<file path="src/rtl/alu_op_issue.sv">
// -----------------------------------------------------------------------------
// alu_op_issue
//
// Issue stage in front of the structural ALU. Incoming {opcode, A, B}
// operations are buffered in a small FIFO and handed to the ALU one at a
// time through a registered output slot.
//
// Handshake rules (both sides): a transfer happens on a rising clock edge
// where valid and ready are both high. A producer holds its payload stable
// while valid is high and ready is low. Ready never depends on the valid of
// the same interface.
//
// The undefined opcode 4'b0101 is accepted but never queued. Instead it is
// counted in a saturating 8-bit counter.
//
// Ports:
//   clk, rst_n       clock, asynchronous active-low reset
//   flush            synchronous clear of queued and presented operations
//   in_valid/ready   upstream handshake
//   in_op/a/b        upstream operation
//   out_valid/ready  ALU-side handshake
//   control          opcode to the ALU decoder (registered)
//   operand_a/b      operands to the ALU units (registered)
//   illegal_count    number of dropped 4'b0101 opcodes, saturating at 255
//   busy             FIFO non-empty or output slot occupied
// -----------------------------------------------------------------------------
module alu_op_issue #(
    parameter int WIDTH = 8,
    parameter int DEPTH = 4
) (
    input  logic             clk,
    input  logic             rst_n,
    input  logic             flush,
    input  logic             in_valid,
    output logic             in_ready,
    input  logic [3:0]       in_op,
    input  logic [WIDTH-1:0] in_a,
    input  logic [WIDTH-1:0] in_b,
    output logic             out_valid,
    input  logic             out_ready,
    output logic [3:0]       control,
    output logic [WIDTH-1:0] operand_a,
    output logic [WIDTH-1:0] operand_b,
    output logic [7:0]       illegal_count,
    output logic             busy
);

    localparam int         AW         = $clog2(DEPTH);
    localparam logic [3:0] OP_ILLEGAL = 4'b0101;
    localparam logic [AW:0] PTR_ONE   = 1;

    // FIFO storage; no reset needed, validity is tracked by the pointers.
    logic [3:0]       r_mem_op [DEPTH];
    logic [WIDTH-1:0] r_mem_a  [DEPTH];
    logic [WIDTH-1:0] r_mem_b  [DEPTH];

    // One extra pointer bit separates the full and empty cases.
    logic [AW:0]      r_wr_ptr;
    logic [AW:0]      r_rd_ptr;

    logic             r_out_valid;
    logic [3:0]       r_control;
    logic [WIDTH-1:0] r_operand_a;
    logic [WIDTH-1:0] r_operand_b;
    logic [7:0]       r_illegal_count;

    logic w_empty;
    logic w_full;
    logic w_in_ready;
    logic w_accept;
    logic w_write;
    logic w_drop;
    logic w_load;

    assign w_empty = (r_wr_ptr == r_rd_ptr);
    assign w_full  = (r_wr_ptr[AW] != r_rd_ptr[AW]) &&
                     (r_wr_ptr[AW-1:0] == r_rd_ptr[AW-1:0]);

    // Full blocks entry even when the output slot is draining this cycle.
    // The freed entry becomes usable one cycle later, which keeps in_ready
    // free of any out_ready path.
    assign w_in_ready = !w_full && !flush;
    assign w_accept   = in_valid && w_in_ready;
    assign w_write    = w_accept && (in_op != OP_ILLEGAL);
    assign w_drop     = w_accept && (in_op == OP_ILLEGAL);

    // Refill the output slot whenever it is free or being consumed.
    assign w_load     = !w_empty && (!r_out_valid || out_ready);

    always_ff @(posedge clk) begin
        if (w_write) begin
            r_mem_op[r_wr_ptr[AW-1:0]] <= in_op;
            r_mem_a[r_wr_ptr[AW-1:0]]  <= in_a;
            r_mem_b[r_wr_ptr[AW-1:0]]  <= in_b;
        end
    end

    always_ff @(posedge clk or negedge rst_n) begin
        if (!rst_n) begin
            r_wr_ptr        <= '0;
            r_rd_ptr        <= '0;
            r_out_valid     <= 1'b0;
            r_control       <= '0;
            r_operand_a     <= '0;
            r_operand_b     <= '0;
            r_illegal_count <= '0;
        end else begin
            // w_drop is already gated by flush through in_ready.
            if (w_drop && (r_illegal_count != 8'hFF)) begin
                r_illegal_count <= r_illegal_count + 8'd1;
            end

            if (flush) begin
                // Payload registers keep their last value on purpose.
                r_wr_ptr    <= '0;
                r_rd_ptr    <= '0;
                r_out_valid <= 1'b0;
            end else begin
                if (w_write) begin
                    r_wr_ptr <= r_wr_ptr + PTR_ONE;
                end
                if (w_load) begin
                    r_rd_ptr    <= r_rd_ptr + PTR_ONE;
                    r_out_valid <= 1'b1;
                    r_control   <= r_mem_op[r_rd_ptr[AW-1:0]];
                    r_operand_a <= r_mem_a[r_rd_ptr[AW-1:0]];
                    r_operand_b <= r_mem_b[r_rd_ptr[AW-1:0]];
                end else if (r_out_valid && out_ready) begin
                    // Consumed with nothing behind it: FIFO must be empty here.
                    r_out_valid <= 1'b0;
                end
            end
        end
    end

    assign in_ready      = w_in_ready;
    assign out_valid     = r_out_valid;
    assign control       = r_control;
    assign operand_a     = r_operand_a;
    assign operand_b     = r_operand_b;
    assign illegal_count = r_illegal_count;
    assign busy          = !w_empty || r_out_valid;

endmodule

</file>
<file path="config.mk">
export PLATFORM = ihp-sg13g2
export DESIGN_NAME = alu_op_issue
export DESIGN_NICKNAME = d
export VERILOG_FILES = /design/src/rtl/alu_op_issue.sv
export SDC_FILE = /design/constraint.sdc
export NUM_CORES = 1
export LEC_CHECK = 0
export BUFFER_PORTS_ARGS = -buffer_cell sg13g2_buf_2
export CORE_MARGIN = 17
export CORE_UTILIZATION = 60
export DETAILED_ROUTE_END_ITERATION = 10
export PLACE_DENSITY = 0.95
export SETUP_SLACK_MARGIN = 0.3
export SLEW_MARGIN = 20
export SYNTH_ARGS = -nofsm -noshare
export SYNTH_HDL_FRONTEND = slang
export SYNTH_SLANG_ARGS = --single-unit
</file>
<file path="constraint.sdc">
create_clock -name clk -period 2.3 [get_ports clk]
set_clock_uncertainty 0.05 [all_clocks]
set_input_delay 0.23 -clock clk [delete_from_list [all_inputs] [get_ports clk]]
set_output_delay 0.23 -clock clk [all_outputs]
set_load 0.02 [all_outputs]
</file>
* Word level (Yosys, flattened, before mapping)
Memories as Yosys holds them, arrays and structs flattened. A register that Yosys moved wholly into a read port is not among the register bits.
Index checks and enable logic that the tools add are counted.
** Storage, ports and cells
- Word-level logic and storage cells :: 47
- RAM bits :: 80
- Bits of input ports :: 25
- Memories :: 3
- Flip-flop bits (word level) :: 15
- Output and inout port bits :: 31
** Cells by class
- Equal/unequal tests :: 6
- Muxes and demuxes :: 9
- Reductions and logical operators :: 21
- Bitwise operators :: 1
- $add $sub $neg :: 3
** Memory list
- r_mem_a :: words 4, width 8, rd ports 1, clocked after memory_dff 1, wr ports 1, line 54 : logic [WIDTH-1:0] r_mem_a [DEPTH];
- r_mem_b :: words 4, width 8, rd ports 1, clocked after memory_dff 1, wr ports 1, line 55 : logic [WIDTH-1:0] r_mem_b [DEPTH];
- r_mem_op :: words 4, width 4, rd ports 1, clocked after memory_dff 1, wr ports 1, line 53 : logic [3:0] r_mem_op [DEPTH];
** Operator list (number)
- 3-bit 2-to-1 mux :: 4
- 8-bit by 1-bit adder with 8-bit output (second input constant) :: 1
- 1-bit logical AND :: 8
- 8-bit != test (second input constant) :: 1
- 1-bit logical NOT :: 7
- 3-bit by 1-bit adder with 3-bit output (second input constant) :: 2
- 1-bit 2-to-1 mux :: 5
- 4-bit by 3-bit equality test with 1-bit output (second input constant) :: 1
- 4-bit by 3-bit != test with 1-bit output (second input constant) :: 1
- 2-bit nonzero test :: 2
- 3-bit equality test :: 1
- 3-bit nonzero test :: 1
- 2-bit equality test :: 1
- 1-bit logical OR :: 2
- 2-bit AND reduction :: 1
- 1-bit != test :: 1
- 1-bit NOT :: 1

* Longest topological paths before layout
Gate-level depths: netlist of the first run.
- Depth after elaboration :: 8
- Depth in mapped cells :: 8
- Mapped depth without buffers :: 5

* Worst setup path before layout of the first run
OpenSTA, ideal clock, no wires.
- Path type :: reg-to-reg
- Start point :: reg r_rd_ptr[0]
- End point :: mem r_mem_a[1][1]
- Buffers on the path :: 2
- Setup slack :: 1039 ps
- Stages on the path, launching flop included :: 8
- Required time :: 2128 ps
- Clock period less this slack :: 1261 ps
- Data arrival time :: 1090 ps
- Setup time :: 122 ps
- Cell sequence :: dfrbpq_1 > buf_16 > xnor2_1 > nand3_1 > nand4_1 > nor3_2 > buf_8 > mux2_1
** On the way
- Longest elaborated chain between the ends :: 8
** Ends and longest elaborated chain
- from (decl) :: line 59 : logic [AW:0] r_rd_ptr;
- from (signal assigned) :: line 123 : r_rd_ptr <= r_rd_ptr + PTR_ONE;
- 2-bit equality test :: line 77 : (r_wr_ptr[AW-1:0] == r_rd_ptr[AW-1:0]);
- 1-bit logical AND :: line 76 : assign w_full = (r_wr_ptr[AW] != r_rd_ptr[AW]) &&
- 1-bit logical NOT :: line 82 : assign w_in_ready = !w_full && !flush;
- 1-bit logical AND :: line 82
- 1-bit logical AND :: line 83 : assign w_accept = in_valid && w_in_ready;
- 1-bit logical AND :: line 84 : assign w_write = w_accept && (in_op != OP_ILLEGAL);
- 1-bit 2-to-1 mux :: line 91 : if (w_write) begin
- 1-bit 2-to-1 mux (not written as such) :: line 93 : r_mem_a[r_wr_ptr[AW-1:0]] <= in_a;
- to (decl) :: line 54
Every way passes these cells.

* Worst setup path after layout of the first run
- Start point :: reg r_rd_ptr[1]
- End point :: reg r_operand_b[1] (netlist: operand_b[1]) (read register of r_mem_b)
** On the way
- Longest elaborated chain between the ends :: 4
** Ends and longest elaborated chain
- 3-bit equality test :: line 75 : assign w_empty = (r_wr_ptr == r_rd_ptr);
- 1-bit logical NOT :: line 88 : assign w_load = !w_empty && (!r_out_valid || out_ready);
- 1-bit logical AND :: line 88
- 2-bit AND reduction (no line)
- to (decl) :: line 64 : logic [WIDTH-1:0] r_operand_b;
Several ways; a longest one is shown, not always the timed one.
A chain may end at the register's enable or synchronous reset.

==> results of run 1 <==
## sequential cells by signal (all words and copies together) (netlist names)
| signal | count |
|---|---|
| r_mem_b | 32 |
| r_mem_op | 16 |
| operand_b | 8 |
| r_mem_a | 32 |
| r_rd_ptr | 3 |
| operand_a | 8 |
| control | 4 |
| out_valid | 1 |
| r_wr_ptr | 3 |
| illegal_count | 8 |
## layer usage
layer,part of all wire,track usage,wire length [µm],vias to the layer above
Metal5,0.0011,0,19,-
Metal4,0.048,0.00828,855,2
Metal3,0.39,0.136,6880,127
Metal2,0.56,0.269,9940,1616
Metal1,-,-,-,1637
## synth_stat cells, drive strengths merged
master  count
a21o        1
a21oi       1
and2        1
and3        1
buf        22
dfrbpq    115
inv         7
mux2      101
mux4       20
nand2       2
nand2b      2
nand3       7
nand3b      1
nand4       5
nor2       14
nor2b       1
nor3        6
o21ai       1
or2         1
or4         1
tiehi       1
xnor2       5
xor2        9
## stage by stage
step	power, W	setup slack, ns	cell area [µm²]	hold slack [ns]	utilization
6_report	0.00698	0.455	11500	0.0372	0.769
5_1_grt	0.00723	0.314	11500	0.00669	0.769
4_1_cts	0.00691	0.452	11500	0.0133	0.767
3_5_place_dp	0.00521	0.503	10200	0.240	0.681
3_3_place_gp	0.00515	0.512	10200	0.232	0.681
2_1_floorplan	0.00483	1.04	9750	0.249	-
## area by class of cell
cell class / instances / share of cell area
tie cells: 80 / 0.0506
repair buffers: 104 / 0.0933
flip-flops and latches: 115 / 0.491
multi-input cells: 180 / 0.281
clock buffers: 49 / 0.0746
inverters: 7 / 0.00332
clock inverters: 13 / 0.00617
## timing repair
action                                  CTS  global route
endpoints found under the setup margin    0             1
resized for setup                         0             0
hold endpoints to repair                 81             0
setup buffers                             0             3
hold buffers                             22             0
## cells in the final DEF, fill, tap and decap left out, types with 7 or more instances in the layout
cell type | Yosys | final
tiehi | 1 | 80
nand3_1 | 7 | 7
dfrbpq_1 | 115 | 115
inv_1 | 7 | 20
nor2_1 | 14 | 14
buf_4 | 0 | 34
mux2_1 | 101 | 101
buf_8 | 4 | 16
xor2_1 | 9 | 9
mux4_1 | 20 | 20
buf_1 | 9 | 21
dlygate4sd3_1 | 0 | 22
buf_2 | 8 | 60
## final timing paths
path	slack [ns]	cells past startpoint	to	from
max in group asynchronous	1.33	4	operand_a[7]	rst_n
min in group asynchronous	0.33	2	illegal_count[7]	rst_n
worst max-delay path	0.45	6	operand_b[1]	r_rd_ptr[1]
worst max register to register	0.45	6	operand_b[1]	r_rd_ptr[1]
worst min register to register	0.25	1	illegal_count[3]	illegal_count[3]
worst min-delay path	0.04	4	r_wr_ptr[0]	in_valid
## worst max-delay path, stage by stage, from the launching register on
cell,delay [ns]
dfrbpq_1,0.32
xnor2_1,0.18
nand3b_1,0.14
nand2_1,0.11
nor2_1,0.44
buf_2,0.28
mux2_1,0.21
## power by group through the flow
stage	clock network [W]	logic, W	registers [W]
2_1_floorplan	0	0.000932	0.00390
3_3_place_gp	0	0.00127	0.00388
3_5_place_dp	0	0.00131	0.00390
4_1_cts	0.00168	0.00135	0.00388
5_1_grt	0.00181	0.00147	0.00395
6_report	0.00171	0.00137	0.00390
## logic make-up after synthesis
| group | after synthesis |
|---|---|
| buffers and inverters | 29 |
| AO/OA/AOI/OAI | 3 |
| flip-flops | 115 |
| multiplexers | 121 |
| AND/OR/NAND/NOR | 42 |
| other | 1 |
| XOR/XNOR | 14 |
==> impl_metrics.py, run 1 <==
metrics = {
    "floorplan": {
        "io-pin-count": 56,
        "die_h_um": 158,
        "fp.dieArea_um2": 24900,
        "core_area_um2": 14900,
        "die_x_um": 158,
        "start_util": 0.615,
        "row_count": 32,
        "taps": 0,
    },
    "synthesis": {
        "synth_compound_area_frac": 0.00336,
        "yosysSeqAreaShare": 0.614,
        "synth-xor-area-share": 0.0221,
        "syn_avg_cell_area_um2": 28.2,
        "synthCells": 325,
        "synth_mux_area_frac": 0.283,
        "ys_types": 27,
        "synthSimpleGateAreaFrac": 0.0431,
        "yosys-top-cells-area": "dfrbpq_1, mux2_1, mux4_1, xor2_1, nor2_1",
        "synth-seq-cells": 115,
        "synth_comb_area_leader": "multiplexers",
        "yosys.area.top_type": "dfrbpq_1",
        "synth_warnings": 1,
        "synth_area_um2": 9180,
        "synth_top_area_share": 0.614,
    },
    "routing": {
        "wire_per_inst_um": 32.3,
        "drt.antenna.violating_nets": 0,
        "drt-pass1-iter-count": 4,
        "drt_iter0_markers": 168,
        "vias_per_cell": 6.17,
        "route.detailed.drc": 0,
        "drt-total-wl_um": 17700,
        "via_count": 3382,
    },
    "sta": {
        "drv_slew": 0,
        "worstMarginPinSlew_ns": 0.535,
        "finalCritPeriodShare": 0.802,
        "min_period_ns": 1.85,
        "fin_setup_tns_ns": 0,
        "finalSetupViolCount": 0,
        "relSlewSlack": 0.787,
        "fmax_mhz": 542,
        "hold_viol_final": 0,
        "rsz0062_at_grt": "no",
        "drv_fanout": 1,
    },
    "clock_network": {
        "cts_max_level": 5,
        "clock-sinks": 115,
        "clk_pin_slew_ns": 0.05,
        "clk_latency_ns": 0.43,
        "numCtsBuffers": 49,
        "cts_tree": "done",
        "clockBufferDepth": 3,
        "cts_root_buf": "buf_4",
    },
    "placement": {
        "place.gp.congestion": 0.461,
        "numPortBuffers": 55,
        "dp_hpwl_um": 10600,
        "dp.cells": 461,
    },
    "pwr": {
        "vdd_drop_max_v": 0.00936,
        "p_switching_w": 0.00151,
        "clockPowerShare": 0.245,
        "pwr-share-comb": 0.197,
        "power.density_nw_per_um2": 608,
        "pwr-share-seq": 0.558,
        "p_leak_nw": 321,
        "swShare": 0.216,
        "power.internal_w": 0.00547,
    },
    "run": {
        "drv_cap": 0,
    },
    "worst_setup_path": {
        "arrival_ns": 2.10,
        "worst-path-max-fanout": 8,
        "required_ns": 2.56,
        "critPathCaptureType": "register",
        "crit_type": "reg -> reg",
        "startpoint_type": "register",
    },
    "grt": {
        "antenna_found_initial": 0,
        "grt-ovfl-total": 0,
        "grt_first_pass_wirelength_um": 27100,
        "grt_pass1_vias": 3598,
        "grt_max_degree": 17,
        "grt_usage": 0.0991,
    },
    "cells_and_area": {
        "antennaDiodeCount": 0,
        "final_cells": 548,
        "drive_above_1_share": 0.208,
        "areaGrowthSynthToFinish_pct": 25.0,
        "fillers": 491,
        "register_area_um2": 5630,
        "multi_input_area_um2": 3220,
        "finish.net_count": 562,
    },
    "status": {
        "outcome": "complete, but fails checks",
        "violations": "max-fanout violations",
    },
    "hold_path": {
        "hold_path_class": "in -> reg",
    },
}
Note: power is estimated with default switching activity, not from simulation.
==> run 2, diff against run 1 <==
- CORE_UTILIZATION: 60 -> 58
- PLACE_DENSITY: 0.95 -> 0.94
- clock period: 2.3 -> 1.9 ns (I/O delays scaled with it)
==> run 2 against run 1 <==
  * The flow still finishes with violations (max-fanout violations)
  * Routed wire length up 7.7%
  * Power grew 23%
  * Worst setup slack got worse by 0.15 ns
  * Non-clock buffer count rose by 17
  * Largest power group unchanged
  * Highest routed layer is now Metal4
==> impl_metrics.py, run 2 (same netlist as run 1, synthesis figures left out) <==
metrics = {
    "status": {
        "outcome": "complete, but fails checks",
        "violations": "max-fanout violations",
    },
    "hold_path": {
        "hold_path_class": "in -> reg",
    },
    "pwr": {
        "vdd_drop_max_v": 0.0109,
        "p_leak_nw": 325,
        "power.total_w": 0.00859,
        "power.density_nw_per_um2": 737,
    },
    "routing": {
        "drt-pass1-iter-count": 4,
        "vias_per_cell": 6.32,
        "drt-total-wl_um": 19100,
        "via_count": 3570,
        "drt.antenna.violating_nets": 0,
        "drt_iter0_markers": 310,
        "wire_per_inst_um": 33.7,
        "route.detailed.drc": 0,
    },
    "worst_setup_path": {
        "crit_chain": "xnor2_1 -> nand3b_1 -> buf_2 -> or2_1 -> buf_8",
        "startpoint_type": "register",
        "r2r_setup_slack_ns": 0.32,
        "path_delay_family": "simple AND/OR/NAND/NOR gates",
        "crit_slowest_cell": "dfrbpq_2",
        "arrival_ns": 1.36,
        "crit_type": "reg -> out",
        "cp_num_buf_inv": 2,
        "worst-path-max-fanout": 5,
        "critPathCaptureType": "output port",
        "required_ns": 1.66,
        "cpPeakStageDelay_ns": 0.22,
    },
    "sta": {
        "fmax_mhz": 627,
        "hold_viol_final": 0,
        "drv_fanout": 1,
        "worst_slack_ns": 0.304,
        "finalSetupViolCount": 0,
        "relSlewSlack": 0.815,
        "fin_setup_tns_ns": 0,
        "worstMarginPinSlew_ns": 0.464,
        "rsz0062_at_grt": "yes",
        "min_period_ns": 1.60,
        "finalCritPeriodShare": 0.840,
        "drv_slew": 0,
    },
    "grt": {
        "grt_usage": 0.103,
        "grt_max_degree": 17,
        "grt_pass1_vias": 3767,
        "grt-ovfl-total": 0,
        "antenna_found_initial": 0,
        "grt_first_pass_wirelength_um": 28800,
    },
    "cells_and_area": {
        "antennaDiodeCount": 0,
        "finish.net_count": 579,
        "multi_input_area_um2": 3220,
        "final_area_um2": 11700,
        "fillers": 493,
        "mostFrequentLayoutCell": "dfrbpq_1",
        "layout_common_cells": "dfrbpq_1, mux2_1, tiehi, buf_2, buf_4",
        "areaGrowthSynthToFinish_pct": 26.9,
        "utilization": 0.769,
        "register_area_um2": 5640,
        "drive_above_1_share": 0.221,
    },
    "clock_network": {
        "cts_tree": "done",
        "cts_max_level": 5,
        "clk_pin_slew_ns": 0.04,
        "clock-sinks": 115,
        "numCtsBuffers": 49,
        "cts_root_buf": "buf_4",
        "clockBufferDepth": 3,
        "clk_latency_ns": 0.44,
    },
    "placement": {
        "place_area_um2": 10200,
        "numPortBuffers": 55,
        "dp_hpwl_um": 11300,
        "preCtsSetupSlack_ns": 0.192,
        "place.gp.congestion": 0.473,
    },
    "floorplan": {
        "start_util": 0.606,
        "core_area_um2": 15200,
        "die_x_um": 160,
        "die_h_um": 160,
        "taps": 0,
        "row_count": 32,
        "io-pin-count": 56,
        "fp.dieArea_um2": 25500,
    },
    "run": {
        "drv_cap": 0,
    },
}
-- run 2: changes by cell type in the layout (fill, tap and decap cells not counted), sizes merged --
cell         change
buf             +15
dlygate4sd3      +2
-- run 2: final timing paths --
check | start | end | cells past startpoint
max in group asynchronous | rst_n | operand_a[2] | 4
min in group asynchronous | rst_n | operand_b[3] | 2
worst min register to register | illegal_count[2] | illegal_count[2] | 1
worst max register to register | r_rd_ptr[0] | r_mem_a[3][3] | 5
worst max-delay path | r_rd_ptr[0] | busy | 5
worst min-delay path | out_ready | r_rd_ptr[1] | 5
-- run 2: per-layer routing --
| layer | global-route usage | vias to the layer above | routed length (µm) |
|---|---|---|---|
| Metal5 | 0 | - | 0 |
| Metal4 | 0.0101 | 0 | 1300 |
| Metal3 | 0.136 | 173 | 7360 |
| Metal2 | 0.284 | 1725 | 10400 |
| Metal1 | - | 1672 | - |
-- run 2: stage by stage --
| step | instances | hold slack (ns) |
|---|---|---|
| final | 565 | 0.190 |
| after detailed placement | 465 | 0.249 |
| after CTS | 557 | 0.169 |
| after global routing | 565 | 0.177 |
| after floorplan | 404 | 0.237 |
| after global placement | 465 | 0.226 |
-- run 2: report_power, final --
part	switching, W	internal [W]
clock	0.000807	0.00127
sequential	0.000332	0.00437
combinational	0.000756	0.00105
-- run 2: layout make-up --
cell class,count,area share
repair buffers,121,0.106
tie cells,80,0.0498
inverters,7,0.00327
multi-input cells,180,0.277
flip-flops and latches,115,0.484
clock inverters,13,0.00607
clock buffers,49,0.0735
-- run 2: tightest hold or removal path, delay by kind of cell --
kind,cells,cell delay [ns]
simple gates,3,0.31
xor+xnor,1,0.10
buf+inv,1,0.06
-- run 2: what timing repair did --
item,CTS,global route
cloned,0,0
setup buffers,6,8
setup endpoints to repair,56,88
gates resized for setup,2,14
pin swaps,4,5
hold endpoints to repair,90,0
hold buffers,24,0
==> run 3, diff against run 2 <==
- clock period: 1.9 -> 1.5 ns (I/O delays scaled with it)
==> run 3 against run 2 <==
  * The flow still finishes with violations (max-fanout violations)
  * Routed wire length grew 10%
  * Worst setup slack got worse by 0.30 ns
  * Power increased by 30%
  * Sequential power increased by 27%
  * Non-clock buffer count increased by 21
  * Worst hold slack got worse by 0.090 ns
  * Register-to-register slack got worse by 0.32 ns
  * Die area stayed put
  * Critical path depth grew 4
  * Flip-flop and latch count unchanged
  * Largest power group unchanged
  * Highest routed layer is now Metal5
==> impl_metrics.py, run 3 (same netlist as run 1, synthesis figures left out) <==
metrics = {
    "routing": {
        "drt-pass1-iter-count": 4,
        "drt_iter0_markers": 350,
        "via_count": 3733,
        "route.detailed.drc": 0,
        "drt-total-wl_um": 21000,
        "vias_per_cell": 6.37,
        "wire_per_inst_um": 35.8,
        "drt.antenna.violating_nets": 0,
    },
    "placement": {
        "numPortBuffers": 55,
        "preCtsSetupSlack_ns": 0.0326,
        "dp_hpwl_um": 10700,
        "place.gp.congestion": 0.475,
    },
    "sta": {
        "finalCritPeriodShare": 1.00,
        "finalSetupViolCount": 0,
        "min_period_ns": 1.50,
        "worstMarginPinSlew_ns": 0.302,
        "hold_viol_final": 0,
        "relSlewSlack": 0.879,
        "worst_slack_ns": 0.000439,
        "rsz0062_at_grt": "yes",
        "drv_slew": 0,
        "fmax_mhz": 667,
        "drv_fanout": 1,
    },
    "cells_and_area": {
        "drive_above_1_share": 0.268,
        "areaGrowthSynthToFinish_pct": 33.4,
        "mostFrequentLayoutCell": "dfrbpq_1",
        "antennaDiodeCount": 0,
        "fillers": 430,
        "layout_common_cells": "dfrbpq_1, mux2_1, tiehi, buf_2, buf_4",
        "finish.net_count": 600,
    },
    "worst_setup_path": {
        "r2r_setup_slack_ns": 0.0004,
        "r2r-start": "r_rd_ptr[2]",
        "crit_type": "reg -> reg",
        "startpoint_type": "register",
        "worst-path-max-fanout": 8,
        "rr_endpoint": "r_mem_op[1][1]",
        "reg2regPathDepth": 9,
        "arrival_ns": 1.75,
        "critPathCaptureType": "register",
        "required_ns": 1.75,
    },
    "floorplan": {
        "die_x_um": 160,
        "row_count": 32,
        "die_h_um": 160,
        "start_util": 0.606,
        "core_area_um2": 15200,
        "fp.dieArea_um2": 25500,
        "io-pin-count": 56,
        "taps": 0,
    },
    "pwr": {
        "power.total_w": 0.0111,
        "vdd_drop_max_v": 0.00952,
        "power.density_nw_per_um2": 909,
        "p_leak_nw": 311,
    },
    "clock_network": {
        "cts_max_level": 5,
        "clock-sinks": 115,
        "cts_tree": "done",
        "clk_pin_slew_ns": 0.04,
        "cts_root_buf": "buf_4",
        "clockBufferDepth": 3,
        "numCtsBuffers": 49,
        "clk_latency_ns": 0.43,
    },
    "status": {
        "violations": "max-fanout violations",
        "outcome": "complete, but fails checks",
    },
    "grt": {
        "grt_max_degree": 17,
        "grt_usage": 0.110,
        "antenna_found_initial": 0,
        "grt-ovfl-total": 0,
        "grt_pass1_vias": 3903,
        "grt_first_pass_wirelength_um": 30900,
    },
    "run": {
        "drv_cap": 0,
    },
    "hold_path": {
        "hold_start": "in_op[0]",
        "hold_depth": 5,
        "whs_endpoint": "illegal_count[7]",
        "hold_path_class": "in -> reg",
    },
}
run 3: per-stage QoR:
step | cell area, µm² | hold WS [ns] | util | TNS [ns] | std cells
after global placement | 10200 | 0.227 | 0.675 | 0 | 467
after global routing | 12300 | 0.0757 | 0.808 | -0.262 | 586
after CTS | 12000 | 0.0259 | 0.794 | 0 | 578
after detailed placement | 10200 | 0.240 | 0.675 | 0 | 467
final | 12300 | 0.100 | 0.808 | 0 | 586
after floorplan | 9760 | 0.197 | - | 0 | 404
run 3: area by class of cell:
cell class                 instances  area (µm²)  area share
sequential                       115        5640       0.461
multi-input combinational        180        3260       0.266
timing repair buffer             142        1800       0.147
clock buffer                      49         856      0.0699
tie                               80         581      0.0474
clock inverter                    13        70.8     0.00578
inverter                           7        38.1     0.00311
run 3: worst max path at each step:
stage,endpoint,cells after the start,slack (ns),startpoint
2_1_floorplan,r_mem_a[1][1],7,0.26,r_rd_ptr[0]
3_3_place_gp,operand_b[2],7,0.14,r_wr_ptr[2]
3_5_place_dp,r_mem_b[2][2],7,0.03,r_wr_ptr[0]
4_1_cts,busy,5,0.07,r_rd_ptr[2]
5_1_grt,r_mem_op[1][1],9,-0.03,r_rd_ptr[1]
6_report,r_mem_op[1][1],9,0.0004,r_rd_ptr[2]
run 3: critical path, cell delays in order, from the launching register on:
cell	delay, ns
dfrbpq_2	0.19
xor2_1	0.13
buf_1	0.10
nand3_1	0.08
nand4_1	0.13
buf_4	0.12
nor3_2	0.14
buf_2	0.14
buf_8	0.10
mux2_1	0.18
run 3: power by group:
part           switching, W  internal (W)
registers          0.000444       0.00553
logic               0.00104       0.00149
clock network       0.00101       0.00161
total               0.00250       0.00863
run 3: timing repair:
item,CTS,global route
pin swaps,9,7
hold buffers,24,0
endpoints found under the setup margin,108,114
setup buffers,25,8
hold endpoints to repair,88,0
gates resized for setup,48,14
gates cloned,0,0
run 3: metal layers:
layer	global-route usage	vias to the layer above	routed length, µm
Metal5	0	-	109
Metal4	0.00991	12	2050
Metal3	0.151	239	8160
Metal2	0.300	1762	10700
Metal1	-	1720	-
